$ cat src/rtl/bp_pht_ctrl.sv
`default_nettype none
// +----------------------------------------------------------------------------+
// | Module  : bp_pht_ctrl                                                      |
// | Brief   : PHT controller: init sweep, lookups, queued 2-bit counter updates|
// |           Optional gshare indexing under macro BP_GSHARE_EN.               |
// | Revision: 1.0                                                              |
// +----------------------------------------------------------------------------+
module bp_pht_ctrl #(
   parameter int IDX_W    = 6,
   parameter int UQ_DEPTH = 4,
   parameter int GHR_W    = 6
) (
   input  logic             clk,
   input  logic             rst_n,
   input  logic             lkp_valid,
   input  logic [IDX_W-1:0] lkp_idx,
   output logic             lkp_ready,
   output logic             pred_valid,
   output logic             pred_taken,
   output logic [1:0]       pred_stt,
   output logic [IDX_W-1:0] pred_idx,
   input  logic             upd_valid,
   input  logic [IDX_W-1:0] upd_idx,
   input  logic             upd_taken,
   input  logic [1:0]       upd_stt,
   output logic             upd_ready,
   output logic             init_busy
);

   localparam int c_AW = $clog2(UQ_DEPTH);
   localparam int c_PW = c_AW + 1;
   localparam logic [c_PW-1:0] c_FULL = c_PW'(UQ_DEPTH);

   typedef enum logic [0:0] {ST_INIT = 1'b0, ST_RUN = 1'b1} state_t;

   state_t           r_state;
   logic [IDX_W-1:0] r_sweep;
   logic [1:0]       r_pht   [2**IDX_W];
   logic [IDX_W-1:0] r_q_idx [UQ_DEPTH];
   logic [1:0]       r_q_stt [UQ_DEPTH];
   logic             r_q_tkn [UQ_DEPTH];
   logic [c_PW-1:0]  r_wr_ptr, r_rd_ptr;
   logic             r_lkp_ready, r_upd_ready, r_init_busy;
   logic             r_pred_valid, r_pred_taken;
   logic [1:0]       r_pred_stt;
   logic [IDX_W-1:0] r_pred_idx;

   logic [IDX_W-1:0] w_fidx;
   logic [c_PW-1:0]  w_count, w_count_nxt;
   logic [c_AW-1:0]  w_rslot, w_wslot, w_slot;
   logic             w_rd, w_enq, w_deq, w_nxt_run;
   logic             w_fwd_hit, w_haz_nxt;
   logic [1:0]       w_fwd_stt, w_rd_stt;

   function automatic logic [1:0] f_sat(input logic [1:0] stt, input logic tkn);
      if (tkn) return (stt == 2'b11) ? 2'b11 : stt + 2'd1;
      else     return (stt == 2'b00) ? 2'b00 : stt - 2'd1;
   endfunction

   if (GHR_W > IDX_W) begin : g_ghr_too_long
      // Unsupported configuration: history longer than the index; no hardware.
   end

`ifdef BP_GSHARE_EN
   logic [GHR_W-1:0] r_ghr;

   always_ff @(posedge clk or negedge rst_n) begin
      if (!rst_n)     r_ghr <= '0;
      else if (w_enq) r_ghr <= {r_ghr[GHR_W-2:0], upd_taken};
   end

   assign w_fidx = lkp_idx ^ IDX_W'(r_ghr);
`else
   assign w_fidx = lkp_idx;
`endif

   assign w_count     = r_wr_ptr - r_rd_ptr;
   assign w_rslot     = r_rd_ptr[c_AW-1:0];
   assign w_wslot     = r_wr_ptr[c_AW-1:0];
   assign w_rd        = lkp_valid & r_lkp_ready;
   assign w_enq       = upd_valid & r_upd_ready;
   assign w_deq       = (r_state == ST_RUN) & ~w_rd & (w_count != '0);
   assign w_count_nxt = w_count + c_PW'(w_enq) - c_PW'(w_deq);
   assign w_nxt_run   = (r_state == ST_RUN) || (r_sweep == '1);

   // Youngest queued entry for the lookup index gives the value the table will
   // finally hold; it also decides whether a held lookup must keep stalling.
   always_comb begin
      w_fwd_hit = 1'b0;
      w_fwd_stt = 2'b00;
      w_haz_nxt = 1'b0;
      w_slot    = '0;
      for (int i = 0; i < UQ_DEPTH; i++) begin
         w_slot = w_rslot + c_AW'(i);
         if ((c_PW'(i) < w_count) && (r_q_idx[w_slot] == w_fidx)) begin
            w_fwd_hit = 1'b1;
            w_fwd_stt = f_sat(r_q_stt[w_slot], r_q_tkn[w_slot]);
            if (!(w_deq && (i == 0))) w_haz_nxt = 1'b1;
         end
      end
      if (w_enq && (upd_idx == w_fidx)) w_haz_nxt = 1'b1;
      w_haz_nxt = w_haz_nxt & lkp_valid & ~w_rd;
   end

   assign w_rd_stt = w_fwd_hit ? w_fwd_stt : r_pht[w_fidx];

   always_ff @(posedge clk) begin
      if (r_state == ST_INIT) r_pht[r_sweep] <= 2'b01;
      else if (w_deq)         r_pht[r_q_idx[w_rslot]] <= f_sat(r_q_stt[w_rslot], r_q_tkn[w_rslot]);
   end

   always_ff @(posedge clk) begin
      if (w_enq) begin
         r_q_idx[w_wslot] <= upd_idx;
         r_q_stt[w_wslot] <= upd_stt;
         r_q_tkn[w_wslot] <= upd_taken;
      end
   end

   always_ff @(posedge clk or negedge rst_n) begin
      if (!rst_n) begin
         r_state      <= ST_INIT;
         r_sweep      <= '0;
         r_wr_ptr     <= '0;
         r_rd_ptr     <= '0;
         r_lkp_ready  <= 1'b0;
         r_upd_ready  <= 1'b0;
         r_init_busy  <= 1'b1;
         r_pred_valid <= 1'b0;
         r_pred_taken <= 1'b0;
         r_pred_stt   <= 2'b00;
         r_pred_idx   <= '0;
      end else begin
         if (r_state == ST_INIT) begin
            r_sweep <= r_sweep + IDX_W'(1);
            if (r_sweep == '1) r_state <= ST_RUN;
         end
         if (w_enq) r_wr_ptr <= r_wr_ptr + c_PW'(1);
         if (w_deq) r_rd_ptr <= r_rd_ptr + c_PW'(1);
         r_init_busy  <= ~w_nxt_run;
         r_upd_ready  <= w_nxt_run && (w_count_nxt != c_FULL);
         r_lkp_ready  <= w_nxt_run && (w_count_nxt != c_FULL) && !w_haz_nxt;
         r_pred_valid <= w_rd;
         if (w_rd) begin
            r_pred_stt   <= w_rd_stt;
            r_pred_taken <= w_rd_stt[1];
            r_pred_idx   <= w_fidx;
         end
      end
   end

   assign lkp_ready  = r_lkp_ready;
   assign upd_ready  = r_upd_ready;
   assign init_busy  = r_init_busy;
   assign pred_valid = r_pred_valid;
   assign pred_taken = r_pred_taken;
   assign pred_stt   = r_pred_stt;
   assign pred_idx   = r_pred_idx;

endmodule
`default_nettype wire

$ cat config.mk
export PLATFORM = ihp-sg13g2
export DESIGN_NAME = bp_pht_ctrl
export DESIGN_NICKNAME = d
export VERILOG_FILES = /design/src/rtl/bp_pht_ctrl.sv
export SDC_FILE = /design/constraint.sdc
export NUM_CORES = 1
export LEC_CHECK = 0
export BUFFER_PORTS_ARGS = -buffer_cell sg13g2_buf_2
export CAP_MARGIN = 20
export CORE_UTILIZATION = 50
export CTS_BUF_LIST = sg13g2_buf_4 sg13g2_buf_8
export DETAILED_ROUTE_END_ITERATION = 10
export PLACE_DENSITY = 0.68
export SLEW_MARGIN = 20
export SYNTH_ARGS = -nofsm -noshare
export SYNTH_HDL_FRONTEND = slang
export SYNTH_SLANG_ARGS = --single-unit
export TNS_END_PERCENT = 5
$ cat constraint.sdc
create_clock -name clk -period 4.5 [get_ports clk]
set_clock_uncertainty 0.2 [all_clocks]
set_input_delay 0.45 -clock clk [delete_from_list [all_inputs] [get_ports clk]]
set_output_delay 0.45 -clock clk [all_outputs]
set_load 0.02 [all_outputs]
==> flow_summary.json, run 1 <==
{
  "p_per_area_nw_per_um2": 169,
  "grt_first_pass_wirelength_mm": 52.1,
  "ys_seq_elements": 189,
  "cts-htree-levels": 5,
  "drtPass1Iterations": 4,
  "cts_resized": 0,
  "die_h_um": 230,
  "yosysWarnings": 1,
  "crit_buf_inv": 3,
  "ff2ff_setup_slack_ps": 1650,
  "hold_viol": 0,
  "slowest_delay_ps": 400,
  "slew-limit-headroom_pct": 74.6,
  "avgSynthCellArea_um2": 22.3,
  "path_common_cell": "buf_1",
  "rsz0062_at_grt": "no",
  "cts_buffers": 49,
  "die_area_um2": 53100,
  "initial_core_util_pct": 50.8,
  "setup_viol": 0,
  "r2r-start": "r_rd_ptr[0]",
  "coreArea_um2": 37600,
  "finalWeightedCongestion": 0.451,
  "cp.required_ps": 4490,
  "synth-xor-area-share_pct": 4.03,
  "clkSlewWorstSetupHoldPaths_ps": 30,
  "r2r-end": "r_pht[18][1]",
  "grt_overflow": 0,
  "worstPathArrival_ps": 2840,
  "drv_fanout": 1,
  "synth.distinct_cells": 35,
  "endpoint_kind": "register",
  "final_layout_size_suffix_gt1_share_pct": 8.03,
  "synth_top_cell_area_share_pct": 48.5,
  "dpl_cell_area_um2": 20300,
  "hpwl_mm": 25.2,
  "io_pins": 32,
  "synth_compound_area_share_pct": 3.28,
  "io_buffers": 31,
  "final_cell_mix": "mux2_1, dfrbpq_1, tiehi",
  "hp-class": "reg -> reg",
  "fin_area_um2": 21500,
  "ys_top_cells_by_area": "dfrbpq_1, mux2_1, mux4_1, nand2_1, xnor2_1",
  "maxSlewViolCount": 0,
  "nNetsFinal": 1114,
  "syn_area_um2": 19100,
  "die_w_um": 230,
  "final_common_cell": "mux2_1",
  "worstHoldStart": "r_wr_ptr[0]",
  "cp_max_fo": 8,
  "cp_slowest_cell": "nor2b_1",
  "cts_hold_buf": 0,
  "viasPerCell": 6.27,
  "drc": 0,
  "yosys.area_share.simple_pct": 9.84,
  "yosysTopAreaCell": "dfrbpq_1",
  "reg2reg_depth": 9,
  "peakVddDrop_mv": 2.32,
  "taps": 0,
  "rows": 51,
  "grt_usage_pct": 8.64,
  "holdPathStages": 1,
  "drv_cap": 0,
  "clockBufferDepth": 3,
  "finalPower_mw": 3.63,
  "ys_seq_area_share_pct": 48.5,
  "crit_chain": "buf_1, buf_1, buf_1, mux4_1, nand3_1, a221oi_1, nor2b_1, nand2_1, mux2_1",
  "grt_max_degree": 17,
  "crit_family": "buffers and inverters",
  "drt_iter0_drc": 326,
  "cts_setup_buffers": 0,
  "routed_wl_mm": 34.1,
  "netlist_instances": 856,
  "antenna_found_initial": 0,
  "vias": 6870,
  "status": "complete, but fails checks",
  "detail_route.wl_per_cell_um": 31.1,
  "leakagePower_nw": 1140,
  "max_freq_mhz": 351,
  "root_buffer": "buf_8",
  "ant_nets": 0,
  "syn_to_final_growth_pct": 12.7,
  "setup_tns_ps": 0,
  "n_antenna_cell": 0,
  "synthMuxAreaShare_pct": 30.3,
  "grt_pass1_vias": 7355,
  "min_to": "r_wr_ptr[0]",
  "max_slew.worst_pin.slew_ps": 636,
  "synth_comb_area_leader": "multiplexers",
  "cts_tree": "built",
  "violations": "fanout limit",
  "fin_crit_ps": 2850,
  "startpoint_type": "register",
  "path_class": "reg -> reg",
  "clock_sinks": 189,
  "period_share_pct": 63.3,
  "clk_latency_ps": 310
}
Yosys cell counts:
master      n
a21o_1      6
a21oi_1    19
a21oi_2     1
a221oi_1   12
a22oi_1     4
and2_1     15
and3_1      3
and4_1      3
buf_1      33
buf_2      26
buf_4      10
buf_8       3
dfrbpq_1  189
inv_1      11
mux2_1    195
mux4_1     59
nand2_1    89
nand2_2     1
nand2b_1   10
nand3_1    17
nand3b_1    4
nand4_1     7
nor2_1     21
nor2_2      2
nor2b_1    16
nor3_1     13
nor3_2      2
nor4_1      5
nor4_2      1
o21ai_1    16
or2_1       8
or3_1       1
tiehi       1
xnor2_1    38
xor2_1     15
state kept, by name, summed over array words and instances, names as in the netlist:
register,cells
r_q_stt,8
r_q_idx,24
upd_ready,1
init_busy,1
pred_stt,1
lkp_ready,1
r_pht,128
r_state,1
pred_taken,1
pred_idx,6
r_wr_ptr,3
r_q_tkn,4
r_sweep,6
r_rd_ptr,3
pred_valid,1
layer usage:
metal | track usage, % | vias up | wire length [µm]
Metal5 | 0 | - | 0
Metal3 | 14.9 | 115 | 16300
Metal4 | 0.124 | 0 | 796
Metal2 | 20.0 | 3153 | 17000
Metal1 | - | 3602 | -
worst reg2reg max path, stage by stage, from the launching register on:
cell and delay (ps):
dfrbpq_1 270, buf_1 210, buf_1 270, buf_1 310, mux4_1 290, nand3_1 150
a221oi_1 250, nor2b_1 400, nand2_1 190, mux2_1 180
cell type report:
| class | count | area (µm²) |
|---|---|---|
| Inverter | 11 | 59.9 |
| Sequential cell | 189 | 9260 |
| Tie cell | 164 | 1190 |
| Fill cell | 1870 | 16100 |
| Clock inverter | 3 | 16.3 |
| Timing Repair Buffer | 97 | 762 |
| Multi-Input combinational cell | 583 | 9060 |
| Clock buffer | 49 | 1160 |
how the worst max path moves through the flow:
stage / from / cells past startpoint / endpoint
after CTS: r_rd_ptr[0] / 9 / r_pht[33][0]
after global routing: r_rd_ptr[0] / 9 / r_pht[18][1]
after detailed placement: r_rd_ptr[0] / 9 / r_pht[34][1]
final: r_rd_ptr[0] / 9 / r_pht[18][1]
after floorplan: lkp_idx[2] / 9 / pred_taken
after global placement: r_rd_ptr[1] / 8 / r_pht[58][0]
cells by family (layout without fill, tap and decap cells):
family | after synthesis | in the layout
mux | 254 | 254
compound gates | 58 | 58
xor+xnor | 53 | 53
other cells | 1 | 164
buf+inv | 83 | 160
simple gates | 218 | 218
flops | 189 | 189
where the power goes:
group          switching [mW]  internal (mW)  total [mW]
registers             0.00486           2.21        2.22
logic                  0.0692         0.0587       0.128
clock network           0.487          0.800        1.29
stage by stage:
| step | utilization, % | hold slack [ps] | instances | setup slack (ps) |
|---|---|---|---|---|
| finish | 57.2 | 79.1 | 1096 | 1650 |
| global route | 57.2 | 89.2 | 1096 | 1420 |
| CTS | 57.2 | 80.8 | 1096 | 1670 |
| detailed placement | 54.1 | 72.2 | 1044 | 1680 |
| global placement | 54.1 | 69.6 | 1044 | 1710 |
| floorplan | - | 69.7 | 1019 | 2550 |
Power figures use the tool's default switching activity.
==> run 2: changes to the inputs <==
Clock period 4.5 ns to 3 ns, I/O delays scaled along.
==> run 2 against run 1 <==
  * Utilization is 0.57 points higher
  * Via count is 1.0% higher
  * Flip-flop and latch count stayed put
  * Highest routed layer unchanged
  * Largest power group unchanged
  * Hold slack worse by 45 ps
  * The run still ends with fanout limit unresolved
  * Clock-buffer cell count stayed put
  * Critical endpoint is now r_pht[7][1]
==> flow_summary.json, run 2 (synthesis results as in run 1) <==
{
  "r2r-start": "r_rd_ptr[1]",
  "critPathLaunch": "r_rd_ptr[1]",
  "drv_fanout": 1,
  "cp.depth": 9,
  "antenna_found_initial": 0,
  "routed_wl_mm": 34.4,
  "drv_cap": 0,
  "slew-limit-headroom_pct": 75.4,
  "cp_max_fo": 8,
  "seqCellArea_um2": 9260,
  "worstPathArrival_ps": 2600,
  "fin_crit_ps": 2610,
  "reg.largest.list": "r_pht x128, r_q_idx x24, r_q_stt x8",
  "n_antenna_cell": 0,
  "clk_latency_ps": 310,
  "largest_register_ffs": 128,
  "taps": 0,
  "final_common_cell": "mux2_1",
  "grt_first_pass_wirelength_mm": 53.1,
  "cts_resized": 0,
  "root_buffer": "buf_8",
  "period_share_pct": 87.0,
  "crit_buf_inv": 4,
  "endpoint_kind": "register",
  "fillCellCount": 1927,
  "io_buffers": 31,
  "maxSlewViolCount": 0,
  "path_common_cell": "buf_1",
  "cts-htree-levels": 5,
  "detail_route.wl_per_cell_um": 31.0,
  "fin_area_um2": 21700,
  "cts_buffers": 49,
  "max_freq_mhz": 383,
  "hpwl_mm": 25.6,
  "grt_max_degree": 17,
  "drc": 0,
  "clkSlewWorstSetupHoldPaths_ps": 30,
  "clockBufferDepth": 3,
  "stdcell_count": 1111,
  "multi_input_area_um2": 9060,
  "rsz0062_at_grt": "no",
  "die_area_um2": 53100,
  "cts_tree": "built",
  "vias": 6941,
  "setup_viol": 0,
  "max_slew.worst_pin.slew_ps": 617,
  "final_util_pct": 57.8,
  "cp_slowest_cell": "nor2_1",
  "r2r-end": "r_pht[7][1]",
  "worst_slack_ps": 390,
  "hp-class": "in -> reg",
  "reg2reg_depth": 9,
  "startpoint_type": "register",
  "setup_tns_ps": 0,
  "grt_usage_pct": 8.80,
  "crit_end": "r_pht[7][1]",
  "final_layout_size_suffix_gt1_share_pct": 9.00,
  "ant_nets": 0,
  "status": "complete, but fails checks",
  "cts_setup_buffers": 0,
  "crit_family": "buffers and inverters",
  "ff2ff_setup_slack_ps": 390,
  "dpl_cell_area_um2": 20500,
  "place_ws_ps": 398,
  "crit_chain": "buf_1, buf_1, mux4_1, a21o_1, o21ai_1, nor2_1, buf_2, buf_1, mux2_1",
  "cp.required_ps": 2990,
  "violations": "fanout limit",
  "initial_core_util_pct": 50.8,
  "io_pins": 32,
  "finalWeightedCongestion": 0.478,
  "coreArea_um2": 37600,
  "hold_viol": 0,
  "peakVddDrop_mv": 6.27,
  "leakagePower_nw": 1110,
  "grt_pass1_vias": 7530,
  "p_per_area_nw_per_um2": 252,
  "grt_overflow": 0,
  "clock_sinks": 189,
  "die_w_um": 230,
  "top_register": "r_pht",
  "nNetsFinal": 1129,
  "die_h_um": 230,
  "path_class": "reg -> reg",
  "rows": 51,
  "syn_to_final_growth_pct": 13.8,
  "dp_cells": 1054,
  "drtPass1Iterations": 4,
  "drt_iter0_drc": 294,
  "slowest_delay_ps": 480,
  "viasPerCell": 6.25,
  "final_cell_mix": "mux2_1, dfrbpq_1, tiehi"
}
[run 2: what timing repair did]
action,in CTS,in global routing
setup endpoints to repair,0,0
endpoints found under the hold margin,16,3
hold buffers,4,1
[run 2: cell type report]
| cell class | instances | area share, % |
|---|---|---|
| sequential | 189 | 42.6 |
| multi-input combinational | 583 | 41.7 |
| tie | 164 | 5.48 |
| clock buffer | 49 | 5.32 |
| timing repair buffer | 112 | 4.50 |
| inverter | 11 | 0.276 |
| clock inverter | 3 | 0.0752 |
[run 2: worst min-delay path by stage]
stage,startpoint,endpoint,depth (start not counted)
2_1_floorplan,r_sweep[3],r_sweep[3],1
3_3_place_gp,r_wr_ptr[0],r_wr_ptr[0],1
3_5_place_dp,r_wr_ptr[0],r_wr_ptr[0],1
4_1_cts,upd_idx[5],r_q_idx[1][5],2
5_1_grt,upd_idx[2],r_q_idx[0][2],2
6_report,upd_idx[0],r_q_idx[3][0],2
[run 2: layer usage]
metal	vias up	GRT usage (%)	wire [µm]
Metal1	3644	-	-
Metal2	3196	20.6	17500
Metal3	101	15.0	16100
Metal4	0	0.132	785
Metal5	-	0	0
[run 2: stage by stage]
stage	hold WS, ps	power (mW)
2_1_floorplan	69.7	3.49
3_3_place_gp	70.1	3.55
3_5_place_dp	74.1	3.55
4_1_cts	0.298	5.48
5_1_grt	6.36	5.61
6_report	34.1	5.47
[run 2: where the power goes]
part	internal (mW)	switching [mW]
Sequential	3.32	0.00761
Combinational	0.0917	0.104
Clock	1.20	0.741
==> run 3: changes to the inputs <==
Settings changed: CORE_UTILIZATION 50 to 55, PLACE_DENSITY 0.68 to 0.74.
==> run 3 against run 2 <==
  * Largest power group unchanged
  * Design area barely moved
  * Critical endpoint is now r_pht[2][1]
  * Critical path type unchanged
  * Die area fell by 7.7%
  * Power fell by 0.29%
  * Flip-flop and latch count did not move
  * Largest cell class unchanged
  * Critical path depth fell by 2
  * Sequential power barely moved
  * Sequential share of layout area barely moved
  * Global-route usage rose by 0.58 points
  * The flow still finishes with violations (fanout limit)
  * First-iteration DRC count rose by 4.4%
==> flow_summary.json, run 3 (synthesis results as in run 1) <==
{
  "status": "complete, but fails checks",
  "violations": "fanout limit",
  "max_freq_mhz": 404,
  "die_h_um": 221,
  "clock_sinks": 189,
  "grt_usage_pct": 9.37,
  "initial_core_util_pct": 56.6,
  "slew-limit-headroom_pct": 77.7,
  "nNetsFinal": 1131,
  "cts_tree": "built",
  "grt_first_pass_wirelength_mm": 52.6,
  "reg2reg_depth": 7,
  "hp-class": "in -> reg",
  "critPathLaunch": "r_rd_ptr[1]",
  "n_antenna_cell": 0,
  "hpwl_mm": 24.7,
  "final_cell_mix": "mux2_1, dfrbpq_1, tiehi",
  "antenna_found_initial": 0,
  "io_buffers": 31,
  "routed_wl_mm": 33.6,
  "cts_buffers": 49,
  "rows": 48,
  "metal2_length_mm": 16.3,
  "grt_overflow": 0,
  "viasPerCell": 6.23,
  "drtPass1Iterations": 4,
  "final_layout_size_suffix_gt1_share_pct": 8.54,
  "grt_max_degree": 17,
  "maxSlewViolCount": 0,
  "root_buffer": "buf_8",
  "clk_latency_ps": 310,
  "drc": 0,
  "die_w_um": 221,
  "worstPathArrival_ps": 2460,
  "worst_slack_ps": 526,
  "cp_max_fo": 8,
  "leakagePower_nw": 887,
  "clockBufferDepth": 3,
  "startpoint_type": "register",
  "routed-wl-metal3_mm": 16.5,
  "ant_nets": 0,
  "final_common_cell": "mux2_1",
  "hold_viol": 0,
  "syn_to_final_growth_pct": 13.7,
  "cts-htree-levels": 5,
  "max_slew.worst_pin.slew_ps": 559,
  "path_class": "reg -> reg",
  "taps": 0,
  "drv_fanout": 1,
  "drt_iter0_drc": 307,
  "coreArea_um2": 33700,
  "largest_register_ffs": 128,
  "vias": 6934,
  "r2r-end": "r_pht[2][1]",
  "final_util_pct": 64.4,
  "top_register": "r_pht",
  "ff2ff_setup_slack_ps": 530,
  "reg.largest.list": "r_pht x128, r_q_idx x24, r_q_stt x8",
  "cp.required_ps": 2990,
  "setup_tns_ps": 0,
  "clkSlewWorstSetupHoldPaths_ps": 30,
  "io_pins": 32,
  "crit_end": "r_pht[2][1]",
  "detail_route.wl_per_cell_um": 30.2,
  "peakVddDrop_mv": 2.28,
  "period_share_pct": 82.5,
  "route.metal4.wl_um": 739,
  "hold_ws_ps": 31.6,
  "cts_resized": 0,
  "drv_cap": 0,
  "die_area_um2": 48900,
  "fin_crit_ps": 2470,
  "p_per_area_nw_per_um2": 251,
  "place_ws_ps": 564,
  "finalWeightedCongestion": 0.451,
  "r2r-start": "r_rd_ptr[1]",
  "rsz0062_at_grt": "no",
  "endpoint_kind": "register",
  "setup_viol": 0,
  "grt_pass1_vias": 7474
}
## run 3: stage by stage
step | area [µm²] | cells | total power, mW
after floorplan | 20300 | 1019 | 3.49
after global placement | 20400 | 1055 | 3.55
after detailed placement | 20400 | 1055 | 3.55
after CTS | 21700 | 1112 | 5.45
after global routing | 21700 | 1113 | 5.58
final | 21700 | 1113 | 5.45
## run 3: report_power, final
| part | switching [mW] | internal, mW | total (mW) |
|---|---|---|---|
| registers | 0.00723 | 3.32 | 3.33 |
| clock network | 0.724 | 1.20 | 1.92 |
| logic | 0.105 | 0.0930 | 0.198 |
| total | 0.836 | 4.61 | 5.45 |
## run 3: routing by layer
layer,share of wire [%],track usage (%),vias up
Metal2,49,21.2,3159
Metal3,49,16.7,127
Metal5,0.17,0,-
Metal1,-,-,3642
Metal4,2.2,0,6
## run 3: timing repair
action                                  in CTS  in global routing
setup buffers                                0                  0
hold buffers                                 5                  1
hold endpoints to repair                    15                  2
endpoints found under the setup margin       0                  0
## run 3: how the worst min path moves through the flow
stage / from / slack [ps] / to / cells after the start
final: upd_idx[4] / 30 / r_q_idx[2][4] / 2
after global routing: upd_idx[4] / 10 / r_q_idx[0][4] / 2
after CTS: upd_idx[5] / 0.4 / r_q_idx[1][5] / 2
after detailed placement: r_sweep[3] / 80 / r_sweep[3] / 1
after global placement: pred_idx[4] / 70 / pred_idx[4] / 2
after floorplan: r_sweep[3] / 70 / r_sweep[3] / 1
## run 3: cell type report
type | count | area, µm²
repair buffers | 114 | 958
inverters | 11 | 59.9
fillers | 1561 | 12000
clock inverters | 3 | 16.3
multi-input cells | 583 | 9060
clock buffers | 49 | 1160
flip-flops and latches | 189 | 9260
tie cells | 164 | 1190
## run 3: critical path, cell delays in order (launching register included)
cell      delay, ps
dfrbpq_1        300
buf_1           240
buf_1           270
mux4_1          240
a221oi_1        200
nor2b_1         510
nand2_1         210
mux2_1          170
